File: config.mk
export PLATFORM = asap7
export DESIGN_NAME = pg_chunk_accumulator_flat
export DESIGN_NICKNAME = d
export VERILOG_FILES = /design/src/rtl/pg_chunk_accumulator_if.sv /design/src/rtl/pg_chunk_accumulator.sv /design/src/flat_wrapper.sv
export SDC_FILE = /design/constraint.sdc
export NUM_CORES = 1
export LEC_CHECK = 0
export BUFFER_PORTS_ARGS = -buffer_cell BUFx4_ASAP7_75t_R
export CELL_PAD_IN_SITES_DETAIL_PLACEMENT = 1
export CELL_PAD_IN_SITES_GLOBAL_PLACEMENT = 1
export CORE_MARGIN = 1
export CORE_UTILIZATION = 45
export CORNER = WC
export CTS_BUF_LIST = BUFx16f_ASAP7_75t_R
export DETAILED_ROUTE_END_ITERATION = 12
export PLACE_DENSITY_LB_ADDON = 0.15
export SYNTH_ARGS = -nofsm -noshare
export SYNTH_HDL_FRONTEND = slang
export SYNTH_SLANG_ARGS = --single-unit
File: constraint.sdc
# times in ps, capacitances in fF
create_clock -name clk -period 1670 [get_ports clk]
set_input_delay 334 -clock clk [delete_from_list [all_inputs] [get_ports clk]]
set_output_delay 334 -clock clk [all_outputs]
set_load 0.5 [all_outputs]
File: src/rtl/pg_chunk_accumulator_if.sv
// Handshake bundle for pg_chunk_accumulator: an operand stream in, a result out.
interface pg_chunk_accumulator_if #(
  parameter int WIDTH = 16,
  parameter int ACC_W = 20
);
  logic             in_valid;
  logic             in_ready;
  logic [WIDTH-1:0] in_data;
  logic             in_first;
  logic             in_last;
  logic             out_valid;
  logic             out_ready;
  logic [ACC_W-1:0] out_data;
  logic             out_ovf;

  // Producer/consumer side (drives operands, accepts results)
  modport master (
    output in_valid, in_data, in_first, in_last, out_ready,
    input  in_ready, out_valid, out_data, out_ovf
  );

  // Accumulator side
  modport slave (
    input  in_valid, in_data, in_first, in_last, out_ready,
    output in_ready, out_valid, out_data, out_ovf
  );
endinterface

File: src/rtl/pg_chunk_accumulator.sv
// Multi-cycle unsigned accumulator. Each accepted operand is added into the
// ACC_W-bit accumulator CHUNK bits per clock using full adders built from two
// Peres gates each; the carry between chunks is held in a register so the
// combinational path is only CHUNK cells deep.
module pg_chunk_accumulator #(
  parameter int WIDTH = 16,
  parameter int ACC_W = 20,
  parameter int CHUNK = 4
) (
  input logic                  clk,
  input logic                  rst,
  pg_chunk_accumulator_if.slave bus
);

  localparam int NCH = ACC_W / CHUNK;
  localparam int KW  = (NCH > 1) ? $clog2(NCH) : 1;

  localparam logic [1:0] ST_IDLE = 2'd0;
  localparam logic [1:0] ST_ADD  = 2'd1;
  localparam logic [1:0] ST_HOLD = 2'd2;

  logic [1:0]       state_q, state_d;
  logic [KW-1:0]    k_q, k_d;
  logic             carry_q, carry_d;
  logic [ACC_W-1:0] acc_q, acc_d;
  logic             ovf_q, ovf_d;
  logic [ACC_W-1:0] op_q, op_d;
  logic             last_q, last_d;

  // Peres gate P(a,b,c) = (a, a^b, a&b ^ c). The P output is a copy of a and
  // is never needed here, so only {Q, R} are returned.
  function automatic logic [1:0] peres_qr(input logic a, input logic b, input logic c);
    return {a ^ b, (a & b) ^ c};
  endfunction

  logic [CHUNK-1:0] acc_sl;
  logic [CHUNK-1:0] op_sl;
  logic [CHUNK-1:0] sum_sl;
  logic [CHUNK:0]   cc;

  assign acc_sl = acc_q[k_q * CHUNK +: CHUNK];
  assign op_sl  = op_q[k_q * CHUNK +: CHUNK];
  assign cc[0]  = carry_q;

  // One full adder per bit: gate 1 gives a^b and a&b, gate 2 folds in the
  // carry to give sum = a^b^cin and cout = (a^b)&cin ^ a&b.
  for (genvar gi = 0; gi < CHUNK; gi++) begin : g_cell
    logic [1:0] g1_qr;
    logic [1:0] g2_qr;
    assign g1_qr      = peres_qr(acc_sl[gi], op_sl[gi], 1'b0);
    assign g2_qr      = peres_qr(g1_qr[1], cc[gi], g1_qr[0]);
    assign sum_sl[gi] = g2_qr[1];
    assign cc[gi+1]   = g2_qr[0];
  end

  // Async reset forces IDLE, but nothing may be accepted while it is held.
  assign bus.in_ready  = (state_q == ST_IDLE) && !rst;
  assign bus.out_valid = (state_q == ST_HOLD);
  assign bus.out_data  = acc_q;
  assign bus.out_ovf   = ovf_q;

  // Next-state logic: accept in IDLE, one chunk per cycle in ADD, wait in HOLD.
  always_comb begin
    state_d = state_q;
    k_d     = k_q;
    carry_d = carry_q;
    acc_d   = acc_q;
    ovf_d   = ovf_q;
    op_d    = op_q;
    last_d  = last_q;
    case (state_q)
      ST_IDLE: begin
        if (bus.in_valid) begin
          op_d    = ACC_W'(bus.in_data[WIDTH-1:0]);
          last_d  = bus.in_last;
          k_d     = '0;
          carry_d = 1'b0;
          state_d = ST_ADD;
          if (bus.in_first) begin
            acc_d = '0;
            ovf_d = 1'b0;
          end
        end
      end
      ST_ADD: begin
        acc_d[k_q * CHUNK +: CHUNK] = sum_sl;
        carry_d = cc[CHUNK];
        k_d     = k_q + KW'(1);
        if (k_q == KW'(NCH - 1)) begin
          // Carry out of the top chunk is the wrap of the whole accumulator.
          ovf_d   = ovf_q | cc[CHUNK];
          k_d     = '0;
          state_d = last_q ? ST_HOLD : ST_IDLE;
        end
      end
      ST_HOLD: begin
        if (bus.out_ready) begin
          state_d = ST_IDLE;
        end
      end
      default: state_d = ST_IDLE;
    endcase
  end

  // State registers; reset aborts any add in progress and clears the sum.
  always_ff @(posedge clk or posedge rst) begin
    if (rst) begin
      state_q <= ST_IDLE;
      k_q     <= '0;
      carry_q <= 1'b0;
      acc_q   <= '0;
      ovf_q   <= 1'b0;
      op_q    <= '0;
      last_q  <= 1'b0;
    end else begin
      state_q <= state_d;
      k_q     <= k_d;
      carry_q <= carry_d;
      acc_q   <= acc_d;
      ovf_q   <= ovf_d;
      op_q    <= op_d;
      last_q  <= last_d;
    end
  end

endmodule

File: src/flat_wrapper.sv
// flat-port wrapper written by rule: the top's interface ports become plain ports
module pg_chunk_accumulator_flat 
#(
  parameter int WIDTH = 16,
  parameter int ACC_W = 20,
  parameter int CHUNK = 4
)
  (clk, rst, bus_in_valid, bus_in_data, bus_in_first, bus_in_last, bus_out_ready, bus_in_ready, bus_out_valid, bus_out_data, bus_out_ovf);
  pg_chunk_accumulator_if #(.WIDTH(WIDTH), .ACC_W(ACC_W)) bus_i ();
  input logic clk;
  input logic rst;
  input wire logic [$bits(bus_i.in_valid)-1:0] bus_in_valid;
  input wire logic [$bits(bus_i.in_data)-1:0] bus_in_data;
  input wire logic [$bits(bus_i.in_first)-1:0] bus_in_first;
  input wire logic [$bits(bus_i.in_last)-1:0] bus_in_last;
  input wire logic [$bits(bus_i.out_ready)-1:0] bus_out_ready;
  output wire logic [$bits(bus_i.in_ready)-1:0] bus_in_ready;
  output wire logic [$bits(bus_i.out_valid)-1:0] bus_out_valid;
  output wire logic [$bits(bus_i.out_data)-1:0] bus_out_data;
  output wire logic [$bits(bus_i.out_ovf)-1:0] bus_out_ovf;
  assign bus_i.in_valid = bus_in_valid;
  assign bus_i.in_data = bus_in_data;
  assign bus_i.in_first = bus_in_first;
  assign bus_i.in_last = bus_in_last;
  assign bus_i.out_ready = bus_out_ready;
  assign bus_in_ready = bus_i.in_ready;
  assign bus_out_valid = bus_i.out_valid;
  assign bus_out_data = bus_i.out_data;
  assign bus_out_ovf = bus_i.out_ovf;
  pg_chunk_accumulator #(.WIDTH(WIDTH), .ACC_W(ACC_W), .CHUNK(CHUNK)) u_core (.clk(clk), .rst(rst), .bus(bus_i));
endmodule
Yosys cells after proc, flatten, opt, wreduce, memory -nomap -nowiden. Index checks and enable logic that the tools add are counted.

Register bits after elaboration: 44. Bits of input ports: 22. Output and inout bits: 23. Word-level logic and storage cells: 68.

Add/subtract/negate cells: 2. Equal/unequal tests: 7. Shift operators: 4. Muxes and demuxes: 18. Bitwise logic cells: 21. Reduce and logical (&&, ||, !) cells: 9.

Operator list (count): 20-bit two-way mux (2); 20-bit one-hot mux with 2 select lines (1); 20-bit by 6-bit variable part select with 4-bit output (2); 5-bit negator with 34-bit output (1); 4-bit by 34-bit variable shift with 20-bit output, first input constant (1); 4-bit by 34-bit variable part select with 20-bit output (1); 20-bit bitwise mux (1); 1-bit XOR (12); 1-bit bitwise AND (8); 2-bit two-way mux (4); 3-bit two-way mux (2); 2-bit inequality test, second input constant (3); 2-bit one-hot mux with 3 select lines (1); 3-bit one-hot mux with 2 select lines (1); 3-bit AND reduction (2); 1-bit two-way mux (4); 1-bit one-hot mux with 2 select lines (2); 2-bit AND reduction (2); 4-bit AND reduction (1); 3-bit by 1-bit adder with 3-bit output, second input constant (1); 3-bit == test, second input constant (1); 2-bit by 1-bit == test with 1-bit output, second input constant (1); 2-bit == test, second input constant (1); 2-bit zero test (1); 5 further kinds (5).

Depth between registers and ports, before layout. Gate-level depths: netlist of run 1.

Word-level depth: 13. Gate-level depth with buffers: 14. Mapped depth without buffers: 13.

Worst setup path before layout of run 1. OpenSTA, ideal clock, no wires.

Path type: input to output. Start point: in rst. End point: out bus_in_ready. Arrival: 617.3 ps. Required time: 1336.0 ps. Slack: 718.7 ps. Cell stages on the path: 2. Path buffers: 0. Cells stage by stage: INVx1 -> AND3x1.

Longest elaborated chain between the ends: 2.

RTL lines: start, declared (line flat_wrapper.sv:11) `input logic rst;`; 1-bit zero test (line pg_chunk_accumulator.sv:57) `assign bus.in_ready = (state_q == ST_IDLE) && !rst;`; 1-bit logical AND (line pg_chunk_accumulator.sv:57); end, declared (line flat_wrapper.sv:17) `output wire logic [$bits(bus_i.in_ready)-1:0] bus_in_ready;`.

No other way between the ends.

Worst setup path after layout of run 1.
Start point: reg u_core.k_q[1]. End point: reg u_core.acc_q[7] (netlist: u_core.bus.out_data[7]).

Longest elaborated chain between the ends: 12. Elaborated cells between the ends (all ways): 24. Those cells by class: 1 x add/sub; 4 x shift; 2 x mux; 17 x bitwise.

RTL lines: start, declared (line pg_chunk_accumulator.sv:23) `logic [KW-1:0] k_q, k_d;`; start signal, assigned (line pg_chunk_accumulator.sv:117) `k_q <= k_d;`; 20-bit by 6-bit variable part select with 4-bit output, on equally long branches (line pg_chunk_accumulator.sv:41, pg_chunk_accumulator.sv:42); 1-bit XOR (line pg_chunk_accumulator.sv:33) `return {a ^ b, (a & b) ^ c};`; 1-bit bitwise AND (line pg_chunk_accumulator.sv:33); 1-bit XOR (line pg_chunk_accumulator.sv:33); 1-bit bitwise AND (line pg_chunk_accumulator.sv:33); 1-bit XOR (line pg_chunk_accumulator.sv:33); 1-bit bitwise AND (line pg_chunk_accumulator.sv:33); 1-bit XOR (2 in a row) (line pg_chunk_accumulator.sv:33); 4-bit by 34-bit variable part select with 20-bit output (line pg_chunk_accumulator.sv:86) `acc_d[k_q * CHUNK +: CHUNK] = sum_sl;`; 20-bit bitwise mux (*) (line pg_chunk_accumulator.sv:86); 20-bit one-hot mux with 2 select lines (*) (line pg_chunk_accumulator.sv:71) `case (state_q)`; end signal, assigned (line pg_chunk_accumulator.sv:111) `acc_q <= '0;`; end signal, assigned (line pg_chunk_accumulator.sv:119) `acc_q <= acc_d;`; end, declared (line pg_chunk_accumulator.sv:25) `logic [ACC_W-1:0] acc_q, acc_d;`.

Mark *: on every way between the ends. The rest lies on a longest branch, timed or not. A chain may end at the register's enable or synchronous reset.

==> results.toml, run 1 <==
[power]
ir_drop_mv = 1.40
p_per_area_nw_per_um2 = 3910
finalPower_mw = 0.175
leakage_nw = 458

[worst_setup_path]
crit_chain = "BUFx2 > INVx3 > NAND2x1 > OA211x2 > OR3x1 > FAx1 > INVx1 > FAx1 > INVx1 > FAx1 > INVx1 > FAx1 > OR3x1 > OAI21x1"
rrSetupSlack_ps = 746
crit_slowest_cell = "FAx1"
max_stage_delay_ps = 207
crit_type = "reg2reg"
cp.arrival_ps = 945
crit_top_cell = "FAx1"
critPathMaxFanout = 37
startpoint_type = "flip-flop"
required_ps = 1691
crit_path_end_kind = "flip-flop"

[drt]
dr.pass1.iters = 3
vias_per_cell = 6.32
ant_nets = 0
drc = 0
wl_um = 734
drt_iter0_drc = 79
vias = 2528
drt-wirelength-per-cell_um = 1.84

[layout]
layout_common_cells = "BUFx4 (44), DFFASRHQNx1 (44), TIEHIx1 (44)"
stdcell_area_sq_um = 44.8
drive_above_1_share_pct = 33.9
finalNetCount = 361
antenna_cells = 0
fill_cells = 558
flow.area_growth_from_synthesis_pct = 24.6

[sta]
hold-worst-slack_ps = 83.5
fmax_ghz = 1.08
setup-tns-final_ps = 0
relSlewSlack_pct = 19.0
rsz0062_at_grt = "false"
setup_viol = 0
slew_violations = 0
skew_ps = 3.34
tightest_slew_ps = 259
period_share_pct = 55.3
fin_crit_ps = 924
hold_viol_final = 0
fin_ws_ps = 746

[placed_design]
dpl_cell_area_sq_um = 43.1
port-buffer-count = 44
place_ws_ps = 750
dpl.hpwl_um = 587
place.gp.congestion = 0.592

[clock_network]
clk_pin_slew_ps = 15
htree_levels = 2
cts_setup_buffers = 0
cts_buffer_depth = 2
cts_hold_buf = 0
cts_tree = "built"
cts_root_buf = "BUFx16f"
cts_sinks = 44
ctsResizeCount = 0
cts_buffers = 5
clk_latency_ps = 56

[logic_synthesis]
ys_warn_count = 1
syn_area_per_cell_sq_um = 0.144
synth-seq-cells = 44
synthDistinctLibCells = 24
ys_seq_area_share_pct = 46.4
synth_area_sq_um = 36.0
synthesis.instances = 250

[floorplan]
core_sq_um = 77.0
start_util_pct = 46.7
dieWidth_um = 10.9
die_h_um = 10.9
rows = 32
num_io_pins = 45
die_area_sq_um = 120

[grt]
overflow = 0
gr-usage-all-layers_pct = 7.71
grt_pass1_wl_mm = 1.19
grt_pass1_vias = 2475
grt_start_max_net_pins = 38

[flow_run]
drv_cap = 0

[outcome]
status = "finished clean"

[min_path]
holdCritPathClass = "reg2reg"
## sequential cells by signal, indices dropped and copies added, names as in the netlist
| name | count |
|---|---|
| u_core.state_q | 2 |
| u_core.op_q | 16 |
| u_core.bus.out_ovf | 1 |
| u_core.bus.out_data | 20 |
| u_core.last_q | 1 |
| u_core.carry_q | 1 |
| u_core.k_q | 3 |
## where the power goes
part / total (mW) / leakage, nW / switching, mW / internal [mW]
Combinational: 0.102 / 318 / 0.0547 / 0.0473
Sequential: 0.0474 / 103 / 0.00993 / 0.0374
Clock: 0.0255 / 36.8 / 0.00903 / 0.0164
## area by class of cell
type                       instances  area, sq um  share of cell area, %
multi-input combinational        146         15.6                   34.9
tie                               44         1.92                   4.30
clock inverter                     3        0.146                  0.325
clock buffer                       5         1.60                   3.58
sequential                        44         16.7                   37.2
timing repair buffer              50         4.93                   11.0
tap                               64         1.87                   4.17
inverter                          44         2.04                   4.56
## final timing paths
kind	startpoint	end	cells past startpoint
setup reg to reg	u_core.k_q[1]	u_core.bus.out_data[7]	14
setup / recovery	u_core.k_q[1]	u_core.bus.out_data[7]	14
max in group asynchronous	rst	u_core.op_q[15]	3
min in group asynchronous	rst	u_core.bus.out_data[17]	2
hold / removal	u_core.bus.out_data[5]	u_core.bus.out_data[5]	1
hold reg to reg	u_core.bus.out_data[5]	u_core.bus.out_data[5]	1
## synth_stat cells
library cell,instances,area [sq um]
DFFASRHQNx1,44,16.7
INVx1,39,1.71
NAND2x1,35,3.06
OA21x2,29,2.96
OAI22x1,18,2.62
OA211x2,17,1.98
OR3x1,15,1.31
OAI21x1,7,0.816
BUFx6f,6,0.875
AND2x2,5,0.437
AND3x1,5,0.437
BUFx2,5,0.365
AND4x1,4,0.408
BUFx3,4,0.350
FAx1,4,0.816
INVx2,3,0.175
AO21x1,2,0.175
INVx3,2,0.146
AO32x1,1,0.117
NOR2x1,1,0.0875
OR4x1,1,0.102
OR5x1,1,0.117
TIEHIx1,1,0.0437
XNOR2x2,1,0.160
## metrics by stage
step                      cells  util [%]
after floorplan             293         -
after global placement      392      55.9
after detailed placement    392      55.9
after CTS                   400      58.2
after global routing        400      58.2
final                       400      58.2
## logic make-up after synthesis
group | count (synthesis) | share of synthesized area (%)
simple gates | 67 | 16.6
other cells | 1 | 0.122
xor+xnor | 1 | 0.446
fa+ha+maj | 4 | 2.27
compound gates | 74 | 24.1
buf+inv | 59 | 10.1
flops | 44 | 46.4
## routing by layer
layer / global-route usage (%) / wire, um
M4: 1.89 / 42
M6: 0 / 0
M5: 2.73 / 27
M7: 0 / 0
M3: 16.9 / 398
M2: 15.8 / 265
## worst max-delay path: cells and delay by family, from the launching register on
family                   cells  cell delay [ps]
adder cells (fa/ha/maj)      4              316
buffers and inverters        5              255
AO/OA/AOI/OAI                2               73
flip-flops                   1               83
AND/OR/NAND/NOR              3              153
No activity file was read; power rests on OpenSTA's default activity.
==> run 2: changes to the inputs <==
--- a/config.mk
+++ b/config.mk
@@ -9,7 +9,7 @@
 export CELL_PAD_IN_SITES_DETAIL_PLACEMENT = 1
 export CELL_PAD_IN_SITES_GLOBAL_PLACEMENT = 1
 export CORE_MARGIN = 1
-export CORE_UTILIZATION = 45
+export CORE_UTILIZATION = 41
 export CORNER = WC
 export CTS_BUF_LIST = BUFx16f_ASAP7_75t_R
 export DETAILED_ROUTE_END_ITERATION = 12
==> constraint.sdc (replaced) <==
# times in ps, capacitances in fF
create_clock -name clk -period 810 [get_ports clk]
set_input_delay 162 -clock clk [delete_from_list [all_inputs] [get_ports clk]]
set_output_delay 162 -clock clk [all_outputs]
set_load 0.5 [all_outputs]
==> results.toml, run 2 (same netlist as run 1, synthesis figures left out) <==
[outcome]
status = "finished clean"

[drt]
wl_um = 734
ant_nets = 0
m3WireLength_um = 389
vias = 2509
vias_per_cell = 6.15
m2_length_um = 267
drt_iter0_drc = 62
dr.pass1.iters = 2
drc = 0
drt-wirelength-per-cell_um = 1.80
dr_wl_m4_um = 52

[clock_network]
cts_buffer_depth = 2
cts_setup_buffers = 0
cts_buffers = 5
clk_latency_ps = 56
ctsResizeCount = 0
cts_sinks = 44
cts_tree = "built"
cts_root_buf = "BUFx16f"
htree_levels = 2
clk_pin_slew_ps = 16
cts_hold_buf = 0

[power]
p_per_area_nw_per_um2 = 8070
leakage_nw = 464
ir_drop_mv = 2.44

[layout]
largest_reg_flops = 20
final_cells = 408
layout_common_cells = "BUFx4 (44), DFFASRHQNx1 (44), TIEHIx1 (44)"
finalNetCount = 365
drive_above_1_share_pct = 35.0
flow.area_growth_from_synthesis_pct = 26.0
fill_cells = 606
antenna_cells = 0
postLayoutCoreUtil_pct = 53.1

[grt]
grt_start_max_net_pins = 37
overflow = 0
gr-usage-all-layers_pct = 7.57
grt_pass1_vias = 2487
grt_pass1_wl_mm = 1.21

[worst_setup_path]
required_ps = 830
startpoint_type = "flip-flop"
critPathMaxFanout = 36
worstReg2RegStart = "u_core.k_q[1]"
crit_type = "reg2reg"
startpoint = "u_core.k_q[1]"
crit_path_end_kind = "flip-flop"
cp.arrival_ps = 751

[sta]
hold_viol_final = 0
skew_ps = 3.34
relSlewSlack_pct = 26.2
tightest_slew_ps = 236
fmax_ghz = 1.37
slew_violations = 0
rsz0062_at_grt = "false"
setup_viol = 0
fin_crit_ps = 731
setup-tns-final_ps = 0
period_share_pct = 90.3

[placed_design]
place.gp.congestion = 0.561
place_inst = 400
dpl.hpwl_um = 584
port-buffer-count = 44

[floorplan]
die_h_um = 11.4
num_io_pins = 45
die_area_sq_um = 129
dieWidth_um = 11.4
start_util_pct = 42.2
core_sq_um = 85.3
rows = 34

[flow_run]
drv_cap = 0

[min_path]
holdCritPathClass = "reg2reg"
min_from = "u_core.bus.out_data[6]"
-- run 2: routing by layer --
layer  vias to the layer above  GRT usage, %  share of wire, %
M4                          30          2.43               7.1
M7                           -             0                 0
M3                         132          16.5                53
M6                           0             0                 0
M1                         960             -                 -
M5                           0          2.32               3.4
M2                        1387          15.5                36
-- run 2: through the flow --
step                setup WS, ps  instance area (sq um)  hold WS, ps  total power, mW
floorplan                   34.8                   37.8         79.1            0.267
global placement             106                   43.5         81.3            0.312
detailed placement          81.9                   43.5         83.3            0.314
CTS                         77.8                   45.3         83.3            0.368
global route                46.6                   45.3         85.4            0.381
finish                      78.8                   45.3         83.4            0.365
-- run 2: where the power goes --
group	total [mW]	switching, mW	internal (mW)
Combinational	0.216	0.115	0.101
Sequential	0.0951	0.0181	0.0770
Clock	0.0538	0.0196	0.0342
-- run 2: layout make-up --
type                       instances  area (sq um)  area share [%]
sequential                        44          16.7            36.8
multi-input combinational        146          15.6            34.5
timing repair buffer              54          5.26            11.6
inverter                          44          2.04            4.51
tap                               68          1.98            4.38
tie                               44          1.92            4.25
clock buffer                       5          1.60            3.54
clock inverter                     3         0.190           0.418
-- run 2: path summary, 6_finish.rpt --
kind / endpoint / slack (ps) / depth (start not counted)
setup / recovery: u_core.bus.out_data[19] / 79 / 13
hold / removal: u_core.bus.out_data[6] / 83 / 1
setup reg to reg: u_core.bus.out_data[19] / 79 / 13
hold reg to reg: u_core.bus.out_data[6] / 83 / 1
max in group asynchronous: u_core.carry_q / 500 / 3
min in group asynchronous: u_core.op_q[5] / 144 / 2
-- run 2: critical path, stage by stage, from the launching register on --
cell         delay [ps]
DFFASRHQNx1          97
BUFx5                78
NAND2x1              24
OA211x2              59
OR3x1                55
FAx1                 38
INVx1                26
FAx1                 38
INVx1                31
FAx1                 39
INVx1                30
FAx1                 98
BUFx2                58
OAI22x1              23
==> run 3: changes to the inputs <==
--- a/config.mk
+++ b/config.mk
@@ -5,11 +5,13 @@
 export SDC_FILE = /design/constraint.sdc
 export NUM_CORES = 1
 export LEC_CHECK = 0
+export ABC_AREA = 1
 export BUFFER_PORTS_ARGS = -buffer_cell BUFx4_ASAP7_75t_R
+export CAP_MARGIN = 20
 export CELL_PAD_IN_SITES_DETAIL_PLACEMENT = 1
 export CELL_PAD_IN_SITES_GLOBAL_PLACEMENT = 1
 export CORE_MARGIN = 1
-export CORE_UTILIZATION = 41
+export CORE_UTILIZATION = 42
 export CORNER = WC
 export CTS_BUF_LIST = BUFx16f_ASAP7_75t_R
 export DETAILED_ROUTE_END_ITERATION = 12
==> constraint.sdc (replaced) <==
# times in ps, capacitances in fF
create_clock -name clk -period 810 [get_ports clk]
set_input_delay 81 -clock clk [delete_from_list [all_inputs] [get_ports clk]]
set_output_delay 81 -clock clk [all_outputs]
set_load 0.5 [all_outputs]
==> results.toml, run 3 <==
[logic_synthesis]
synth_area_leaders = "DFFASRHQNx1 (41%), NAND3x1 (8.3%), OAI21x1 (7.7%), NOR2x1 (6.4%), AOI21x1 (5.4%)"
synthTopCellsByCount = "INVx1 (48), DFFASRHQNx1 (44), NOR2x1 (30), OAI21x1 (27), NAND2x1 (22)"
synth-seq-cells = 44
yosysTopAreaCell = "DFFASRHQNx1"
ys_async_sr_fraction_pct = 100
synthDistinctLibCells = 28
ys_seq_area_share_pct = 40.9
yosysMostFrequentCell = "INVx1"
syn_area_per_cell_sq_um = 0.143
synthesis.instances = 286
ys.flop_type = "DFFASRHQNx1"
ys_warn_count = 1
yosysTopAreaCellShare_pct = 40.9
synth_area_sq_um = 40.8

[worst_setup_path]
required_ps = 831
critPathMaxFanout = 8
crit_path_end_kind = "flip-flop"
crit_type = "reg2reg"
startpoint_type = "flip-flop"
cp.arrival_ps = 784

[sta]
slew_violations = 0
fmax_ghz = 1.31
period_share_pct = 94.2
fin_crit_ps = 763
tightest_slew_ps = 232
hold_viol_final = 0
relSlewSlack_pct = 27.6
setup-tns-final_ps = 0
rsz0062_at_grt = "false"
setup_viol = 0
skew_ps = 4.36

[min_path]
holdCritPathClass = "in2reg"

[drt]
wl_um = 797
drt_iter0_drc = 32
ant_nets = 0
drc = 0
dr_wl_m4_um = 47
routed.top_layer = "M5"
vias_per_cell = 5.89
m3WireLength_um = 414
dr.pass1.iters = 2
m2_length_um = 310
drt-wirelength-per-cell_um = 1.77
vias = 2650

[placed_design]
dpl.hpwl_um = 642
port-buffer-count = 44
place.gp.congestion = 0.549
place_inst = 442

[clock_network]
cts_sinks = 44
htree_levels = 2
cts_hold_buf = 0
clk_latency_ps = 57
cts_tree = "built"
clk_pin_slew_ps = 17
cts_buffer_depth = 2
cts_buffers = 5
cts_root_buf = "BUFx16f"
ctsResizeCount = 0
cts_setup_buffers = 0

[layout]
flow.area_growth_from_synthesis_pct = 22.9
antenna_cells = 0
finalNetCount = 403
drive_above_1_share_pct = 22.2
largest_reg_flops = 20
final_common_cell = "INVx1"
final_cells = 450
postLayoutCoreUtil_pct = 52.5
layout_common_cells = "INVx1 (47), BUFx4 (44), DFFASRHQNx1 (44), TIEHIx1 (44), NOR2x1 (30)"

[floorplan]
start_util_pct = 42.7
die_h_um = 11.9
num_io_pins = 45
core_sq_um = 95.5
dieWidth_um = 11.9
die_area_sq_um = 141
rows = 36

[power]
finalPower_mw = 0.363
p_per_area_nw_per_um2 = 7240
leakage_nw = 523
ir_drop_mv = 1.93

[outcome]
status = "finished clean"

[grt]
overflow = 0
grt_pass1_vias = 2737
grt_start_max_net_pins = 36
gr-usage-all-layers_pct = 7.51
grt_pass1_wl_mm = 1.32

[flow_run]
drv_cap = 0
==> run 3: cell count changes in the layout (fill, tap and decap cells not counted), moves of 12 or more <==
cell     delta
NOR2x1     +29
OA21x2     -28
NAND3x1    +21
OAI21x1    +20
AOI21x1    +19
AO21x1     +17
OA211x2    -17
OAI22x1    -16
NAND2x1    -13
OR3x1      -12
==> run 3: worst paths after layout <==
check / startpoint / to / slack, ps / cells after the start
worst max register to register: u_core.k_q[0] / u_core.bus.out_data[3] / 47 / 15
min in group asynchronous: rst / u_core.bus.out_data[13] / 70 / 2
worst max-delay path: u_core.k_q[0] / u_core.bus.out_data[3] / 47 / 15
worst min register to register: u_core.bus.out_data[17] / u_core.bus.out_data[17] / 82 / 1
max in group asynchronous: rst / u_core.op_q[10] / 574 / 3
worst min-delay path: bus_in_data[1] / u_core.op_q[1] / 67 / 2
==> run 3: critical path, stage by stage, from the launching register on <==
cell         delay (ps)
DFFASRHQNx1         147
BUFx2                78
NAND2x1              33
AOI21x1              21
NOR2x1               26
OAI21x1              23
FAx1                 42
INVx1                28
FAx1                 36
INVx1                31
FAx1                 38
INVx1                30
FAx1                 79
INVx1                66
NAND3x1              30
OAI21x1              16
==> run 3: stage by stage <==
| stage | hold WS, ps | cell area (sq um) | setup slack [ps] |
|---|---|---|---|
| after floorplan | 79.4 | 42.7 | 142 |
| after global placement | 81.2 | 48.4 | 73.3 |
| after detailed placement | 83.0 | 48.4 | 51.1 |
| after CTS | 67.0 | 50.2 | 50.4 |
| after global routing | 66.0 | 50.2 | 16.1 |
| final | 67.4 | 50.2 | 47.2 |
==> run 3: cell families after synthesis <==
group / synth area share (%)
buffers and inverters: 10.5
AO/OA/AOI/OAI: 21.0
AND/OR/NAND/NOR: 25.1
other: 0.107
flip-flops: 40.9
XOR/XNOR: 0.393
adder cells (fa/ha/maj): 2.00
==> run 3: final cells by class <==
class | instances | area, sq um
fillers | 659 | 45.4
multi-input cells | 174 | 19.8
flip-flops and latches | 44 | 16.7
repair buffers | 54 | 5.22
inverters | 54 | 2.64
well taps | 72 | 2.10
tie cells | 44 | 1.92
clock buffers | 5 | 1.60
clock inverters | 3 | 0.190
==> run 3: routing by layer <==
layer | track usage, % | vias up
M1 | - | 1033
M2 | 16.6 | 1484
M3 | 15.5 | 105
M4 | 2.30 | 28
M5 | 2.23 | 0
M6 | 0 | 0
M7 | 0 | -
==> run 3: power breakdown <==
group / total [mW] / internal [mW] / leakage, nW / switching (mW)
registers: 0.0966 / 0.0759 / 93.1 / 0.0206
clock network: 0.0543 / 0.0342 / 37.8 / 0.0201
logic: 0.212 / 0.0761 / 392 / 0.136
